--- src/rtl/boot_pkg.sv ---
// Shared types and frame constants for the UART boot loader.
// Imported by the frame FSM and the UART receiver.
package boot_pkg;

  localparam logic [7:0] SYNC_DEF = 8'hA5;
  localparam int LEN_W = 16;
  localparam int BYTES_PER_WORD = 4;

  typedef enum logic [2:0] {
    S_SYNC,
    S_LEN0,
    S_LEN1,
    S_DATA,
    S_CSUM,
    S_DONE,
    S_ERR
  } state_e;

  typedef enum logic [1:0] {
    R_IDLE,
    R_START,
    R_DATA,
    R_STOP
  } rx_state_e;

endpackage

--- src/rtl/uart_rx.sv ---
// 8N1 UART receiver with 2-flop synchroniser and mid-bit sampling.
// Emits a one-cycle rx_valid per byte, or rx_ferr on a low stop bit.
module uart_rx
  import boot_pkg::*;
#(
  parameter int CLKS_PER_BIT = 16
) (
  input  logic       clk,
  input  logic       reset,
  input  logic       rx,
  output logic [7:0] rx_byte,
  output logic       rx_valid,
  output logic       rx_ferr
);

  localparam int CW = $clog2(CLKS_PER_BIT);
  localparam logic [CW-1:0] FULL = CW'(CLKS_PER_BIT - 1);
  localparam logic [CW-1:0] HALF = CW'(CLKS_PER_BIT / 2 - 1);

  rx_state_e st, st_n;
  logic [CW-1:0] cnt, cnt_n;
  logic [2:0] bit_idx, bit_n;
  logic [7:0] sh, sh_n;
  logic s1, s2, s3;
  logic v_n, f_n;
  logic fall;

  assign fall = s3 & ~s2;
  assign rx_byte = sh;

  always_ff @(posedge clk or negedge reset) begin
    if (!reset) begin
      s1 <= 1'b1;
      s2 <= 1'b1;
      s3 <= 1'b1;
      st <= R_IDLE;
      cnt <= '0;
      bit_idx <= '0;
      sh <= '0;
      rx_valid <= 1'b0;
      rx_ferr <= 1'b0;
    end else begin
      s1 <= rx;
      s2 <= s1;
      s3 <= s2;
      st <= st_n;
      cnt <= cnt_n;
      bit_idx <= bit_n;
      sh <= sh_n;
      rx_valid <= v_n;
      rx_ferr <= f_n;
    end
  end

  always_comb begin
    st_n = st;
    cnt_n = cnt + CW'(1);
    bit_n = bit_idx;
    sh_n = sh;
    v_n = 1'b0;
    f_n = 1'b0;
    unique case (st)
      R_IDLE: begin
        cnt_n = '0;
        if (fall) st_n = R_START;
      end
      R_START: begin
        // a start bit that is high again at mid-bit was a glitch
        if (cnt == HALF) begin
          cnt_n = '0;
          bit_n = '0;
          st_n = s2 ? R_IDLE : R_DATA;
        end
      end
      R_DATA: begin
        if (cnt == FULL) begin
          cnt_n = '0;
          sh_n = {s2, sh[7:1]};
          bit_n = bit_idx + 3'd1;
          if (bit_idx == 3'd7) st_n = R_STOP;
        end
      end
      R_STOP: begin
        if (cnt == FULL) begin
          cnt_n = '0;
          st_n = R_IDLE;
          v_n = s2;
          f_n = ~s2;
        end
      end
      default: st_n = R_IDLE;
    endcase
  end

endmodule

--- src/rtl/uart_boot_loader.sv ---
// Loads a checksummed program image from UART into instruction RAM.
// Keeps the core held in reset until a valid image has been written.
module uart_boot_loader
  import boot_pkg::*;
#(
  parameter int CLK_HZ = 50_000_000,
  parameter int BAUD = 115_200,
  parameter int ADDR_W = 12,
  parameter logic [7:0] SYNC_BYTE = SYNC_DEF
) (
  input  logic              clk,
  input  logic              reset,
  input  logic              uart_rx,
  output logic              mem_we,
  output logic [ADDR_W-1:0] mem_addr,
  output logic [31:0]       mem_wdata,
  output logic              core_hold,
  output logic              done,
  output logic              err
);

  localparam int CPB = CLK_HZ / BAUD;
  localparam logic [LEN_W:0] MAX_WORDS = (LEN_W + 1)'(2 ** ADDR_W);

  logic [7:0] b;
  logic rx_valid, rx_ferr;

  uart_rx #(.CLKS_PER_BIT(CPB)) u_rx (
    .clk(clk),
    .reset(reset),
    .rx(uart_rx),
    .rx_byte(b),
    .rx_valid(rx_valid),
    .rx_ferr(rx_ferr)
  );

  state_e state, state_n;
  logic [LEN_W-1:0] len, len_n;
  logic [LEN_W-1:0] word_cnt, cnt_n;
  logic [7:0] sum, sum_n;
  logic [1:0] byte_idx, idx_n;
  logic [23:0] word, word_n;
  logic we_n, err_n, done_n;
  logic [ADDR_W-1:0] addr_n;
  logic [31:0] wdata_n;

  always_ff @(posedge clk or negedge reset) begin
    if (!reset) begin
      state <= S_SYNC;
      len <= '0;
      word_cnt <= '0;
      sum <= '0;
      byte_idx <= '0;
      word <= '0;
      mem_we <= 1'b0;
      mem_addr <= '0;
      mem_wdata <= '0;
      err <= 1'b0;
      done <= 1'b0;
      core_hold <= 1'b1;
    end else begin
      state <= state_n;
      len <= len_n;
      word_cnt <= cnt_n;
      sum <= sum_n;
      byte_idx <= idx_n;
      word <= word_n;
      mem_we <= we_n;
      mem_addr <= addr_n;
      mem_wdata <= wdata_n;
      err <= err_n;
      done <= done_n;
      // release trails done by one cycle
      core_hold <= ~done;
    end
  end

  always_comb begin
    state_n = state;
    len_n = len;
    cnt_n = word_cnt;
    sum_n = sum;
    idx_n = byte_idx;
    word_n = word;
    we_n = 1'b0;
    addr_n = mem_addr;
    wdata_n = mem_wdata;
    err_n = err;
    done_n = done;
    if (rx_ferr && state != S_SYNC && state != S_DONE) begin
      state_n = S_ERR;
      err_n = 1'b1;
    end else if (rx_valid) begin
      unique case (state)
        S_SYNC, S_ERR: begin
          if (b == SYNC_BYTE) begin
            state_n = S_LEN0;
            err_n = 1'b0;
            sum_n = '0;
          end
        end
        S_LEN0: begin
          len_n[7:0] = b;
          sum_n = sum + b;
          state_n = S_LEN1;
        end
        S_LEN1: begin
          len_n[15:8] = b;
          sum_n = sum + b;
          idx_n = '0;
          cnt_n = '0;
          if ({1'b0, b, len[7:0]} > MAX_WORDS) begin
            state_n = S_ERR;
            err_n = 1'b1;
          end else if ({b, len[7:0]} == 16'd0) begin
            state_n = S_CSUM;
          end else begin
            state_n = S_DATA;
          end
        end
        S_DATA: begin
          sum_n = sum + b;
          idx_n = byte_idx + 2'd1;
          unique case (byte_idx)
            2'd0: word_n[7:0] = b;
            2'd1: word_n[15:8] = b;
            2'd2: word_n[23:16] = b;
            2'd3: begin
              we_n = 1'b1;
              addr_n = word_cnt[ADDR_W-1:0];
              wdata_n = {b, word};
              cnt_n = word_cnt + 16'd1;
              if (cnt_n == len) state_n = S_CSUM;
            end
            default: ;
          endcase
        end
        S_CSUM: begin
          if (b == sum) begin
            state_n = S_DONE;
            done_n = 1'b1;
          end else begin
            state_n = S_ERR;
            err_n = 1'b1;
          end
        end
        default: ;
      endcase
    end
  end

endmodule

--- config.mk ---
export PLATFORM = ihp-sg13g2
export DESIGN_NAME = uart_boot_loader
export DESIGN_NICKNAME = d
export VERILOG_FILES = /design/src/rtl/boot_pkg.sv /design/src/rtl/uart_rx.sv /design/src/rtl/uart_boot_loader.sv
export SDC_FILE = /design/constraint.sdc
export NUM_CORES = 1
export LEC_CHECK = 0
export ABC_AREA = 1
export BUFFER_PORTS_ARGS = -buffer_cell sg13g2_buf_4
export CORE_ASPECT_RATIO = 2
export CORE_MARGIN = 22
export CORE_UTILIZATION = 40
export CTS_CLUSTER_DIAMETER = 120
export CTS_CLUSTER_SIZE = 7
export DETAILED_ROUTE_END_ITERATION = 8
export GPL_TIMING_DRIVEN = 0
export PLACE_DENSITY_LB_ADDON = 0.15
export SLEW_MARGIN = 40
export SYNTH_ARGS = -nofsm -noshare
export SYNTH_HDL_FRONTEND = slang
export SYNTH_SLANG_ARGS = --single-unit
--- constraint.sdc ---
create_clock -name clk -period 1.7 [get_ports clk]
set_input_delay 0.17 -clock clk [delete_from_list [all_inputs] [get_ports clk]]
set_output_delay 0.17 -clock clk [all_outputs]
set_load 0.01 [all_outputs]
# Word level (Yosys, flattened, before mapping)
# Index checks and enable logic that the tools add are counted.
[word_totals]
reg_bits = 144
in_bits = 3
output_inout_bits = 48
word_cells = 136
[op_classes]
addsub = 5
order_cmp = 1
eq_ne = 30
muxes = 41
n_bitwise = 4
n_reduce_logical = 31
[op_table]
columns = ["operator", "n"]
rows = [
  ["case mux 16 bit (2 select lines)", 1],
  ["AND reduction 4 bit", 7],
  ["2-to-1 mux 3 bit", 9],
  ["case mux 9 bit (3 select lines)", 1],
  ["2-to-1 mux 9 bit", 2],
  ["inequality test 3 bit (second input constant)", 6],
  ["adder 16 x 1 -> 16 bit (second input constant)", 1],
  ["== test 16 bit", 1],
  ["> comparator 16 x 13 -> 1 bit (second input constant)", 1],
  ["zero test 16 bit", 1],
  ["2-to-1 mux 16 bit", 1],
  ["case mux 8 bit (2 select lines)", 1],
  ["case mux 3 bit (5 select lines)", 1],
  ["AND reduction 5 bit", 3],
  ["2-to-1 mux 2 bit", 7],
  ["2-to-1 mux 1 bit", 13],
  ["AND reduction 3 bit", 4],
  ["inequality test 2 x 1 -> 1 bit (second input constant)", 5],
  ["adder 9 x 1 -> 9 bit (second input constant)", 1],
  ["== test 3 bit (second input constant)", 3],
  ["== test 9 x 8 -> 1 bit (second input constant)", 1],
  ["== test 9 bit (second input constant)", 1],
  ["adder 8 bit", 1],
  ["== test 2 bit (second input constant)", 4],
  ["other kinds (25)", 36],
]

# Depth between registers and ports, before layout
# Gate-level depths: netlist of run 1.
[logic_depth]
word_depth = 7
mapped_depth = 23
mapped_depth_nobuf = 22

# By module
# From an unflattened synthesis of run 1, not the netlist that was laid out.
[unflattened]
cells_unflattened = 714
hier_area_um2 = 12073.0
[by_module_without_submodules]
columns = ["mod", "instances", "cells_per_inst", "area_per_inst_um2", "seq_area_each_um2"]
rows = [
  ["uart_boot_loader", 1, 582, 9817.7, 5731.7],
  ["uart_rx", 1, 132, 2255.3, 1322.7],
]

# Worst setup path before layout of run 1
# OpenSTA, ideal clock, no wires.
[synth_timing]
path_kind = "register to register"
start = "register word_cnt[1]"
end = "register state[0]"
setup_ps = 118
t_arrival_ps = 1671
required_time_ps = 1582
slack_ps = -89
stages_incl_launch_ff = 16
path_buffers = 1
synth_period_minus_slack_ps = 1789
cell_sequence = "dfrbpq_1 > buf_8 > nand3_1 > nor3_2 > nand4_1 > nor3_2 > nand3_1 > nor3_2 > xnor2_1 > xor2_1 > nand3_1 > nand2_1 > nand2_2 > nand2_2 > nand2_1 > nand2_1"
[synth_between]
elab_chain_cells = 4
[synth_rtl]
columns = ["element", "line", "rtl"]
rows = [
  ["start: declaration", "uart_boot_loader.sv:39", "logic [LEN_W-1:0] word_cnt, cnt_n;"],
  ["start signal: assignment", "uart_boot_loader.sv:64", "word_cnt <= cnt_n;"],
  ["adder 16 x 1 -> 16 bit", "uart_boot_loader.sv:132", "cnt_n = word_cnt + 16'd1;"],
  ["== test 16 bit", "uart_boot_loader.sv:133", "if (cnt_n == len) state_n = S_CSUM;"],
  ["inequality test 3 bit (no source line)", "-", ""],
  ["AND reduction 5 bit (no source line)", "-", ""],
  ["end signal: assignment", "uart_boot_loader.sv:62", "state <= state_n;"],
  ["end: declaration", "uart_boot_loader.sv:37", "state_e state, state_n;"],
]
# No other way between the ends.
# A chain may end at the register's enable or synchronous reset.

# Worst setup path in the final report of run 1
[layout_timing]
start = "register word_cnt[2]"
end = "register state[2]"
# The elaborated chain is that of the path after synthesis.

==> reports/results.ini, run 1 <==
[timing]
period_needed_ns=1.93
slew_headroom_pct=89.2
timing.final.hold_violations=0
clock.fmax_mhz=517
finalClockSkew_ns=0.00959
fin_hold_ws_ns=0.196
drv_fanout=1
setup_ws_ns=-0.235
finalMaxSlewViolations=0
tightestPinTransition_ns=0.271
setup_viol=11
rsz0062_at_grt=true
finalCritPeriodShare_pct=114

[synth]
syn_nets=722
ys_types=25
ys_seq_elements=144
synthesis.area_um2=11900
synth_seq_area_share_pct=59.1
postSynthCellCount=719
postSynthAreaPerCell_um2=16.6
yosysWarnings=1

[power_and_ir_drop]
power_density_nw_per_um2=600
ir_drop_uv=11300
p_leak_nw=1000

[worst_setup_path]
r2r_setup_slack_ns=-0.23
cp.arrival_ns=2.19
crit_chain=nand3_1 -> nor3_2 -> nand4_1 -> buf_4 -> nor3_2 -> nand3_1 -> buf_2 -> nor2_2 -> nand2_2 -> nand2_2 -> xnor2_1 -> nor2b_2 -> nand3_1 -> nand2_1 -> nand2_2 -> nand2_2 -> nand2_1 -> nand2_1
cp-start-kind=flip-flop
path_buf_inv=2
critPathKind=flip-flop to flip-flop
cp_data_required_time_ns=1.95
slowest_stage=dfrbpq_1
r2r_end=state[2]
r2r_start=word_cnt[2]
critPathMaxStageDelay_ns=0.21
crit_family=simple AND/OR/NAND/NOR gates
end_kind=flip-flop
critPathMostFrequentCell=nand2_2
critical_path.max_fanout=4
r2r_cells=18

[global_route]
grt_pass1_vias=5436
gr-total-overflow=0
antenna_found_initial=0
grt_max_degree=17
grtUsageTotal_pct=7.19
grt_first_pass_wirelength_mm=38.7

[run_status]
violations=max-fanout violations, negative setup slack
status=complete, but fails checks

[clock_network]
cts.sinks=144
cts.path.max_buffers=3
cts_tree=done
cts-root-buf=buf_8
path_clk_slew_ns=0.03
clock_latency_ns=0.37
ctsHtreeMaxLevel=5
cts_buffers=49

[drt]
dr.pass1.iters=4
finalWirelength_mm=25.0
wl_per_cell_um=27.9
drc_errors=0
vias=5473
via_per_inst=6.09
ant_nets=0
drt_iter0_markers=296

[floorplan]
rows=64
dieArea_um2=47900
die_h_um=288
taps=0
die_w_um=166
start_util_pct=40.5
core_area_um2=29500
io_pins=51

[place]
post-dp-hpwl_mm=19.1
port_buffers=50
pre_cts_ws_ns=-0.806
place_congestion=0.505

[hold_path]
whs_endpoint=u_rx.s2
worstHoldPathCells=0
worst_hold_path_type=flip-flop to flip-flop
min_from=u_rx.s1

[cells_and_area]
finalNetCount=887
syn2layout_area_growth_pct=25.2
n_antenna_cell=0
drive_above_1_share_pct=18.9
fill_cells=1701

[flow_run]
maxCapViolations=0

[stage by stage]
step | power [mW] | instances | utilization, % | setup TNS (ns) | cell area, µm²
2_1_floorplan | 4.85 | 719 | - | -0.265 | 11900
3_3_place_gp | 4.94 | 769 | 42.9 | -29.92 | 12700
3_5_place_dp | 4.96 | 813 | 44.0 | -42.88 | 13000
4_1_cts | 9.00 | 893 | 50.2 | -3.39 | 14800
5_1_grt | 9.21 | 898 | 50.7 | -2.95 | 14900
6_report | 8.96 | 898 | 50.7 | -1.41 | 14900
[timing repair]
item	4_1_cts	5_1_grt
endpoints found under the hold margin	1	0
setup buffers	14	9
resized for setup	35	37
endpoints found under the setup margin	99	87
hold buffers	1	0
pin swaps	12	15
[cell type report]
cell class	count	area (µm²)	share of cell area, %
Timing Repair Buffer	117	1300	8.71
Clock inverter	16	87.1	0.583
Multi-Input combinational cell	469	4330	29.0
Sequential cell	144	7070	47.3
Clock buffer	49	1500	10.1
Buffer	21	167	1.12
Inverter	82	486	3.25
[cell families (layout without fill, tap and decap cells)]
group,after synthesis,count (layout),synth area share [%]
and+or+nand+nor,295,295,19.7
DFF,144,144,59.1
AOI/OAI and AO/OA,133,133,10.2
buffers and inverters,106,285,5.49
xor gates and xnor gates,26,26,3.16
muxes,15,15,2.28
[sequential cells by signal, summed over array words and instances (netlist names), 3 cells and up]
signal / count
u_rx.rx_byte: 8
len: 16
u_rx.cnt: 9
u_rx.bit_idx: 3
word_cnt: 16
sum: 8
state: 3
mem_addr: 12
word: 24
mem_wdata: 32
[worst max path at each step]
stage / slack, ns / endpoint / startpoint / cells past startpoint
floorplan: -0.09 / state[0] / word_cnt[1] / 15
global placement: -0.52 / state[0] / word_cnt[0] / 15
detailed placement: -0.81 / mem_wdata[22] / state[0] / 14
CTS: -0.33 / state[0] / word_cnt[0] / 19
global route: -0.44 / state[0] / word_cnt[0] / 18
finish: -0.23 / state[2] / word_cnt[2] / 18
[worst reg2reg max path, stage by stage, from the launching register on]
cell and delay [ns]:
dfrbpq_1 0.21, nand3_1 0.13, nor3_2 0.12, nand4_1 0.12
buf_4 0.11, nor3_2 0.09, nand3_1 0.15, buf_2 0.12
nor2_2 0.06, nand2_2 0.05, nand2_2 0.04, xnor2_1 0.09
nor2b_2 0.11, nand3_1 0.11, nand2_1 0.07, nand2_2 0.08
nand2_2 0.06, nand2_1 0.05, nand2_1 0.03
[synth_stat cells, drive strengths merged]
cell type	count	area, µm²
nand2b	6	54.4
o21ai	72	653
a22oi	2	21.7
nand3	23	209
and2	3	27.2
nor2	84	610
inv	82	448
buf	24	207
nor4	7	76.2
xor2	13	189
and3	3	38.1
mux2	15	272
nor2b	2	18.1
a21oi	57	517
or2	2	18.1
xnor2	13	189
dfrbpq	144	7050
nor3	21	220
a21o	2	25.4
nand4	7	76.2
nand2	137	1010
[cell usage in the layout (no fill, tap or decap), drive strengths merged]
cell type | Yosys | routed
nand3 | 23 | 23
inv | 82 | 98
xor2 | 13 | 13
and2 | 3 | 3
a22oi | 2 | 2
nor2 | 84 | 84
nand2b | 6 | 6
nor3 | 21 | 21
dfrbpq | 144 | 144
buf | 24 | 186
a21oi | 57 | 57
o21ai | 72 | 72
nand2 | 137 | 137
dlygate4sd3 | 0 | 1
or2 | 2 | 2
and3 | 3 | 3
xnor2 | 13 | 13
nor4 | 7 | 7
mux2 | 15 | 15
nor2b | 2 | 2
nand4 | 7 | 7
a21o | 2 | 2
[power by group]
part | switching (mW) | internal [mW]
combinational | 0.161 | 0.0650
sequential | 0.0284 | 4.66
clock | 1.22 | 2.82
total | 1.41 | 7.55
[per-layer routing]
| metal | up-vias | GRT usage [%] | routed length (µm) |
|---|---|---|---|
| Metal5 | - | 0 | 0 |
| Metal3 | 147 | 8.50 | 8410 |
| Metal2 | 2511 | 21.8 | 15600 |
| Metal4 | 0 | 0.0747 | 990 |
| Metal1 | 2815 | - | - |
(Power assumes the default switching activity.)
==> run 2, diff against run 1 <==
SYNTH_HIERARCHICAL = 1   (was default)
==> reports/results.ini, run 2 <==
[worst_setup_path]
cp.arrival_ns=2.28  ; +0.09 ns
cp-start-kind=flip-flop
end_kind=flip-flop
critPathMostFrequentCell=nand2_2
path_buf_inv=2  ; unchanged
crit_family=simple AND/OR/NAND/NOR gates
crit_chain=nand3_1 -> buf_4 -> nor3_2 -> nand4_1 -> nor3_2 -> nand3_1 -> buf_4 -> nor3_2 -> xnor2_1 -> xnor2_1 -> nand3_1 -> nand2_1 -> nand2_2 -> nand2_2 -> nand2_2 -> nand2_2
critPathKind=flip-flop to flip-flop
cp_data_required_time_ns=1.95  ; about the same
critPathMaxStageDelay_ns=0.20  ; about the same
slowest_stage=dfrbpq_2
critical_path.max_fanout=4  ; unchanged

[cells_and_area]
final_cell_mix=nand2_1 (135), dfrbpq_1 (132), inv_1 (86)
fill_cells=1676  ; -1.5%
design_area_um2=15300  ; +2.4%
top_regs=mem_wdata (32), word (24)
drive_above_1_share_pct=21.1  ; +2.2 points
seqCellArea_um2=7080  ; +0.15%
finalNetCount=895  ; +0.90%
largest_reg_flops=32  ; unchanged
n_antenna_cell=0  ; unchanged
multi_input_area_um2=4460  ; +3.0%
syn2layout_area_growth_pct=26.8
layout_commonest_cell=nand2_1
regMostFlops=mem_wdata

[timing]
setup_ws_ns=-0.324  ; -0.0895 ns
fin_hold_ws_ns=0.193  ; -0.00314 ns
slew_headroom_pct=89.1  ; about the same
period_needed_ns=2.02  ; +0.0895 ns
finalMaxSlewViolations=0  ; unchanged
timing.final.hold_violations=0  ; unchanged
tightestPinTransition_ns=0.272  ; +0.00163 ns
clock.fmax_mhz=494  ; -4.4%
setup_viol=4  ; -7
rsz0062_at_grt=true
drv_fanout=1  ; unchanged
finalClockSkew_ns=0.00807  ; -0.00152 ns
finalCritPeriodShare_pct=119  ; +5.3 points

[drt]
via_per_inst=6.08  ; -0.25%
wl_per_cell_um=27.1  ; -2.6%
finalWirelength_mm=24.6  ; -1.7%
drt_iter0_markers=260  ; -12%
dr.pass1.iters=4  ; unchanged
drc_errors=0  ; unchanged
vias=5508  ; +0.64%
ant_nets=0  ; unchanged

[synth]
synth_seq_area_share_pct=58.4  ; -0.69 points
yosysTopAreaCell=dfrbpq_1
synthMostInstantiatedCell=nand2_1
ys_types=31  ; +24%
syn_nets=717  ; -0.69%
postSynthAreaPerCell_um2=16.9  ; +1.9%
synth_area_leaders=dfrbpq_1 (58%), nand2_1 (9.0%), o21ai_1 (5.9%)
postSynthCellCount=714  ; -0.70%
synthesis.area_um2=12100  ; +1.2%
ys_top_cells_by_count=nand2_1 (150), dfrbpq_1 (144), inv_1 (80)
yosys.area.top_type_share_pct=58.4  ; -0.69 points
ys_seq_elements=144  ; unchanged
synth-main-ff-cell=dfrbpq_1
yosysWarnings=4  ; +3

[floorplan]
taps=0  ; unchanged
core_area_um2=29600  ; +0.39%
die_h_um=290  ; +0.50%
io_pins=51  ; unchanged
dieArea_um2=48300  ; +0.94%
rows=64  ; unchanged
die_w_um=167  ; +0.43%
start_util_pct=40.8  ; +0.32 points

[clock_network]
cts.path.max_buffers=3  ; unchanged
clock_latency_ns=0.37  ; about the same
cts-root-buf=buf_8
ctsHtreeMaxLevel=5  ; unchanged
path_clk_slew_ns=0.03  ; about the same
cts_tree=done
cts_buffers=49  ; unchanged
cts.sinks=144  ; unchanged

[place]
placed_cell_area_um2=13100  ; +0.98%
port_buffers=50  ; unchanged
place_congestion=0.511  ; +1.2%
post-dp-hpwl_mm=18.0  ; -5.4%

[global_route]
grtUsageTotal_pct=6.97  ; -0.22 points
grtUsagemetal4_pct=0.770  ; +0.70 points
use_metal2_pct=19.2  ; -2.7 points
grt_max_degree=17  ; unchanged
use_metal3_pct=9.21  ; +0.71 points
grt_first_pass_wirelength_mm=38.2  ; -1.1%
grt_pass1_vias=5499  ; +1.2%
gr-total-overflow=0  ; unchanged
grt-busiest-layer=Metal2
antenna_found_initial=0  ; unchanged

[flow_run]
maxCapViolations=0  ; unchanged

[power_and_ir_drop]
power_density_nw_per_um2=590  ; -1.6%
ir_drop_uv=12900  ; +14%
p_leak_nw=995  ; -0.94%

[run_status]
status=complete, but fails checks
violations=max-fanout violations, negative setup slack

[hold_path]
worst_hold_path_type=flip-flop to flip-flop

==> run 2: cell count changes after synthesis, moves of 4 or more <==
| cell | previous run | this run |
|---|---|---|
| a21o_1 | 2 | 6 |
| nand2_1 | 133 | 150 |
| nor2_1 | 84 | 61 |
| xor2_1 | 13 | 9 |
| nand2b_1 | 6 | 1 |
| nor3_1 | 17 | 10 |
| nand4_1 | 7 | 15 |
| a21oi_1 | 57 | 32 |
| buf_1 | 22 | 14 |
| mux2_1 | 15 | 25 |
| o21ai_1 | 72 | 79 |
| mux2_2 | 0 | 5 |
| buf_2 | 0 | 4 |
| nor2b_1 | 2 | 7 |
==> run 2: area by class of cell <==
class                           instances  area share [%]
Sequential cell                       144            46.2
Timing Repair Buffer                  130            9.70
Clock inverter                         16           0.569
Clock buffer                           49            9.83
Buffer                                 17            1.16
Inverter                               84            3.34
Multi-Input combinational cell        466            29.2
==> run 2: power by group <==
| group | switching, mW | internal (mW) | total, mW |
|---|---|---|---|
| sequential | 0.0428 | 4.66 | 4.71 |
| clock | 1.23 | 2.82 | 4.05 |
| combinational | 0.186 | 0.0903 | 0.277 |
==> run 2: final timing paths <==
check                      slack (ns)   startpoint     endpoint  cells past startpoint
max in group asynchronous        0.83        reset  word_cnt[5]                      5
max                             -0.32  word_cnt[2]     state[2]                     16
min in group asynchronous        0.30        reset       sum[6]                      3
max reg2reg                     -0.32  word_cnt[2]     state[2]                     16
min                              0.19      u_rx/s1      u_rx/s2                      0
min reg2reg                      0.19      u_rx/s1      u_rx/s2                      0
==> run 2: cell families after synthesis <==
| kind of cell | share of synthesized area [%] |
|---|---|
| AOI/OAI and AO/OA | 8.97 |
| xor gates and xnor gates | 2.77 |
| buffers and inverters | 5.37 |
| DFF | 58.4 |
| muxes | 4.58 |
| and+or+nand+nor | 19.9 |
==> run 2: per-layer routing <==
layer / wire length, µm / up-vias
Metal2: 13900 / 2536
Metal5: 0 / -
Metal3: 9210 / 147
Metal1: - / 2825
Metal4: 1480 / 0
==> run 2: metrics by stage <==
step	total power, mW	worst slack [ns]	cells	TNS, ns	util, %
2_1_floorplan	4.90	-0.145	714	-0.421	-
3_3_place_gp	5.00	-0.556	764	-26.01	43.2
3_5_place_dp	5.02	-0.841	806	-45.57	44.3
6_report	9.03	-0.324	906	-0.956	51.7
4_1_cts	9.08	-0.417	884	-1.25	50.5
5_1_grt	9.30	-0.479	906	-1.75	51.7
==> run 2: what timing repair did <==
action,4_1_cts,5_1_grt
pin swaps,11,19
hold buffers,1,0
endpoints found under the hold margin,1,0
setup buffers,15,23
setup endpoints to repair,91,83
resized for setup,45,46
==> run 3, diff against run 2 <==
CORE_UTILIZATION = 53   (was 40)
PLACE_DENSITY = 0.87   (was default)
PLACE_DENSITY_LB_ADDON = default   (was 0.15)
==> reports/results.ini, run 3 (synthesized netlist as in run 2, its figures left out) <==
[clock_network]
cts_buffers=49  ; unchanged
ctsHtreeMaxLevel=5  ; unchanged
cts_tree=done
clock_latency_ns=0.37  ; about the same
cts-root-buf=buf_8
cts.path.max_buffers=3  ; unchanged
path_clk_slew_ns=0.03  ; about the same
cts.sinks=144  ; unchanged

[worst_setup_path]
cp.arrival_ns=2.62  ; +0.34 ns
crit_family=simple AND/OR/NAND/NOR gates
cp-start-kind=flip-flop
end_kind=flip-flop
crit_chain=nand3_1 -> buf_4 -> nor3_2 -> nand4_1 -> buf_2 -> nor3_2 -> nand3_1 -> buf_4 -> nor2_1 -> nand2_1 -> nand2_1 -> xnor2_1 -> nor2b_1 -> nand3_1 -> nand2_2 -> nand2_2 -> nand2_2 -> nand2_2 -> nand2_2
path_buf_inv=3  ; +1
critPathMostFrequentCell=nand2_2
critical_path.max_fanout=4  ; unchanged
critPathKind=flip-flop to flip-flop
slowest_stage=dfrbpq_2
r2r_setup_slack_ns=-0.68  ; -0.35 ns
cp_data_required_time_ns=1.94  ; about the same
critPathMaxStageDelay_ns=0.22  ; +0.02 ns

[global_route]
grt_pass1_vias=5825  ; +5.9%
grtUsageTotal_pct=10.2  ; +3.3 points
grt_first_pass_wirelength_mm=43.3  ; +13%
gr-total-overflow=0  ; unchanged
grt_max_degree=17  ; unchanged
antenna_found_initial=0  ; unchanged

[place]
pre_cts_ws_ns=-0.770  ; +0.0706 ns
post-dp-hpwl_mm=16.5  ; -8.2%
place_congestion=0.527  ; +3.1%
port_buffers=50  ; unchanged

[drt]
finalWirelength_mm=34.1  ; +39%
drt_iter0_markers=747  ; +190%
vias=6648  ; +21%
metal2Wirelength_mm=16.9  ; +21%
wl_per_cell_um=37.5  ; +38%
route.metal3.wl_mm=11.5  ; +25%
drc_errors=0  ; unchanged
dr_wl_metal4_mm=5.68  ; +280%
dr.pass1.iters=4  ; unchanged
via_per_inst=7.31  ; +20%
ant_nets=0  ; unchanged

[timing]
period_needed_ns=2.38  ; +0.352 ns
setup_ws_ns=-0.677  ; -0.352 ns
clock.fmax_mhz=421  ; -15%
rsz0062_at_grt=true
finalMaxSlewViolations=0  ; unchanged
setup_viol=71  ; +67
finalClockSkew_ns=0.0164  ; +0.00834 ns
drv_fanout=1  ; unchanged
timing.final.hold_violations=0  ; unchanged
tightestPinTransition_ns=0.352  ; +0.0797 ns
finalCritPeriodShare_pct=140  ; +21 points
slew_headroom_pct=86.0  ; -3.2 points

[cells_and_area]
finalNetCount=899  ; +0.45%
n_antenna_cell=0  ; unchanged
layout_commonest_cell=dfrbpq_1
largest_reg_flops=32  ; unchanged
syn2layout_area_growth_pct=27.1
top_regs=mem_wdata (32), word (24)
drive_above_1_share_pct=22.6  ; +1.6 points
final_cell_mix=dfrbpq_1 (138), nand2_1 (124), inv_1 (89)
regMostFlops=mem_wdata

[power_and_ir_drop]
power_density_nw_per_um2=598  ; +1.3%
p_leak_nw=605  ; -39%
ir_drop_uv=9860  ; -23%
finalPower_mw=9.17  ; +1.6%

[floorplan]
rows=56  ; -13%
die_w_um=151  ; -9.7%
dieArea_um2=38800  ; -20%
start_util_pct=53.5  ; +13 points
io_pins=51  ; unchanged
taps=0  ; unchanged
die_h_um=257  ; -11%
core_area_um2=22600  ; -24%

[hold_path]
worst_hold_path_type=primary input to async pin

[flow_run]
maxCapViolations=0  ; unchanged

[run_status]
status=complete, but fails checks
violations=max-fanout violations, negative setup slack

[run 3: changes by cell type in the layout (fill, tap and decap cells not counted), moves of 3 or more]
cell	before	now
inv_1	86	89
buf_1	73	67
dfrbpq_1	132	138
nand2_1	135	124
buf_2	7	20
dfrbpq_2	12	6
nand2_2	21	32
[run 3: cell type report]
type                            count  area (µm²)
Timing Repair Buffer              135        1490
Multi-Input combinational cell    466        4520
Inverter                           84         503
Fill cell                         872        7220
Clock inverter                     16        87.1
Sequential cell                   144        7070
Buffer                             16         169
Clock buffer                       49        1500
[run 3: through the flow]
stage / hold slack, ns / instance area (µm²) / std cells / TNS (ns) / utilization [%]
2_1_floorplan: 0.184 / 12100 / 714 / -0.421 / -
3_3_place_gp: 0.185 / 12800 / 764 / -23.05 / 56.7
3_5_place_dp: 0.185 / 13100 / 803 / -41.13 / 58.0
4_1_cts: 0.171 / 15000 / 887 / -1.95 / 66.4
5_1_grt: 0.152 / 15300 / 910 / -22.37 / 68.0
6_report: 0.168 / 15300 / 910 / -15.01 / 68.0
[run 3: timing repair]
action,CTS,global route
setup buffers,21,30
pin swaps,13,20
cloned,0,0
endpoints found under the setup margin,94,88
resized for setup,38,56
endpoints found under the hold margin,1,0
hold buffers,1,0
[run 3: worst reg2reg max path: stages, from the launching register on]
cell and delay [ns]:
dfrbpq_2 0.22, nand3_1 0.10, buf_4 0.11, nor3_2 0.09, nand4_1 0.12, buf_2 0.12, nor3_2 0.17, nand3_1 0.16
buf_4 0.13, nor2_1 0.06, nand2_1 0.08, nand2_1 0.09, xnor2_1 0.11, nor2b_1 0.15, nand3_1 0.19, nand2_2 0.07
nand2_2 0.09, nand2_2 0.07, nand2_2 0.06, nand2_2 0.04
[run 3: routing by layer]
metal / vias up / share of wire [%] / track usage [%]
Metal5: - / 0.16 / 0
Metal4: 10 / 17 / 2.88
Metal3: 628 / 34 / 11.6
Metal2: 3176 / 49 / 28.8
Metal1: 2834 / - / -
[run 3: worst paths after layout]
| kind | start | endpoint | cells past startpoint |
|---|---|---|---|
| max | word_cnt[0] | state[1] | 19 |
| min | reset | u_rx/s3 | 2 |
| max reg2reg | word_cnt[0] | state[1] | 19 |
| min reg2reg | u_rx/s1 | u_rx/s2 | 0 |
| max in group asynchronous | reset | mem_wdata[4] | 5 |
| min in group clk | u_rx/s1 | u_rx/s2 | 0 |
[run 3: power breakdown]
part | total (mW) | internal [mW] | switching, mW
clock | 4.19 | 2.82 | 1.37
combinational | 0.279 | 0.0896 | 0.189
sequential | 4.70 | 4.66 | 0.0445
total | 9.17 | 7.57 | 1.60
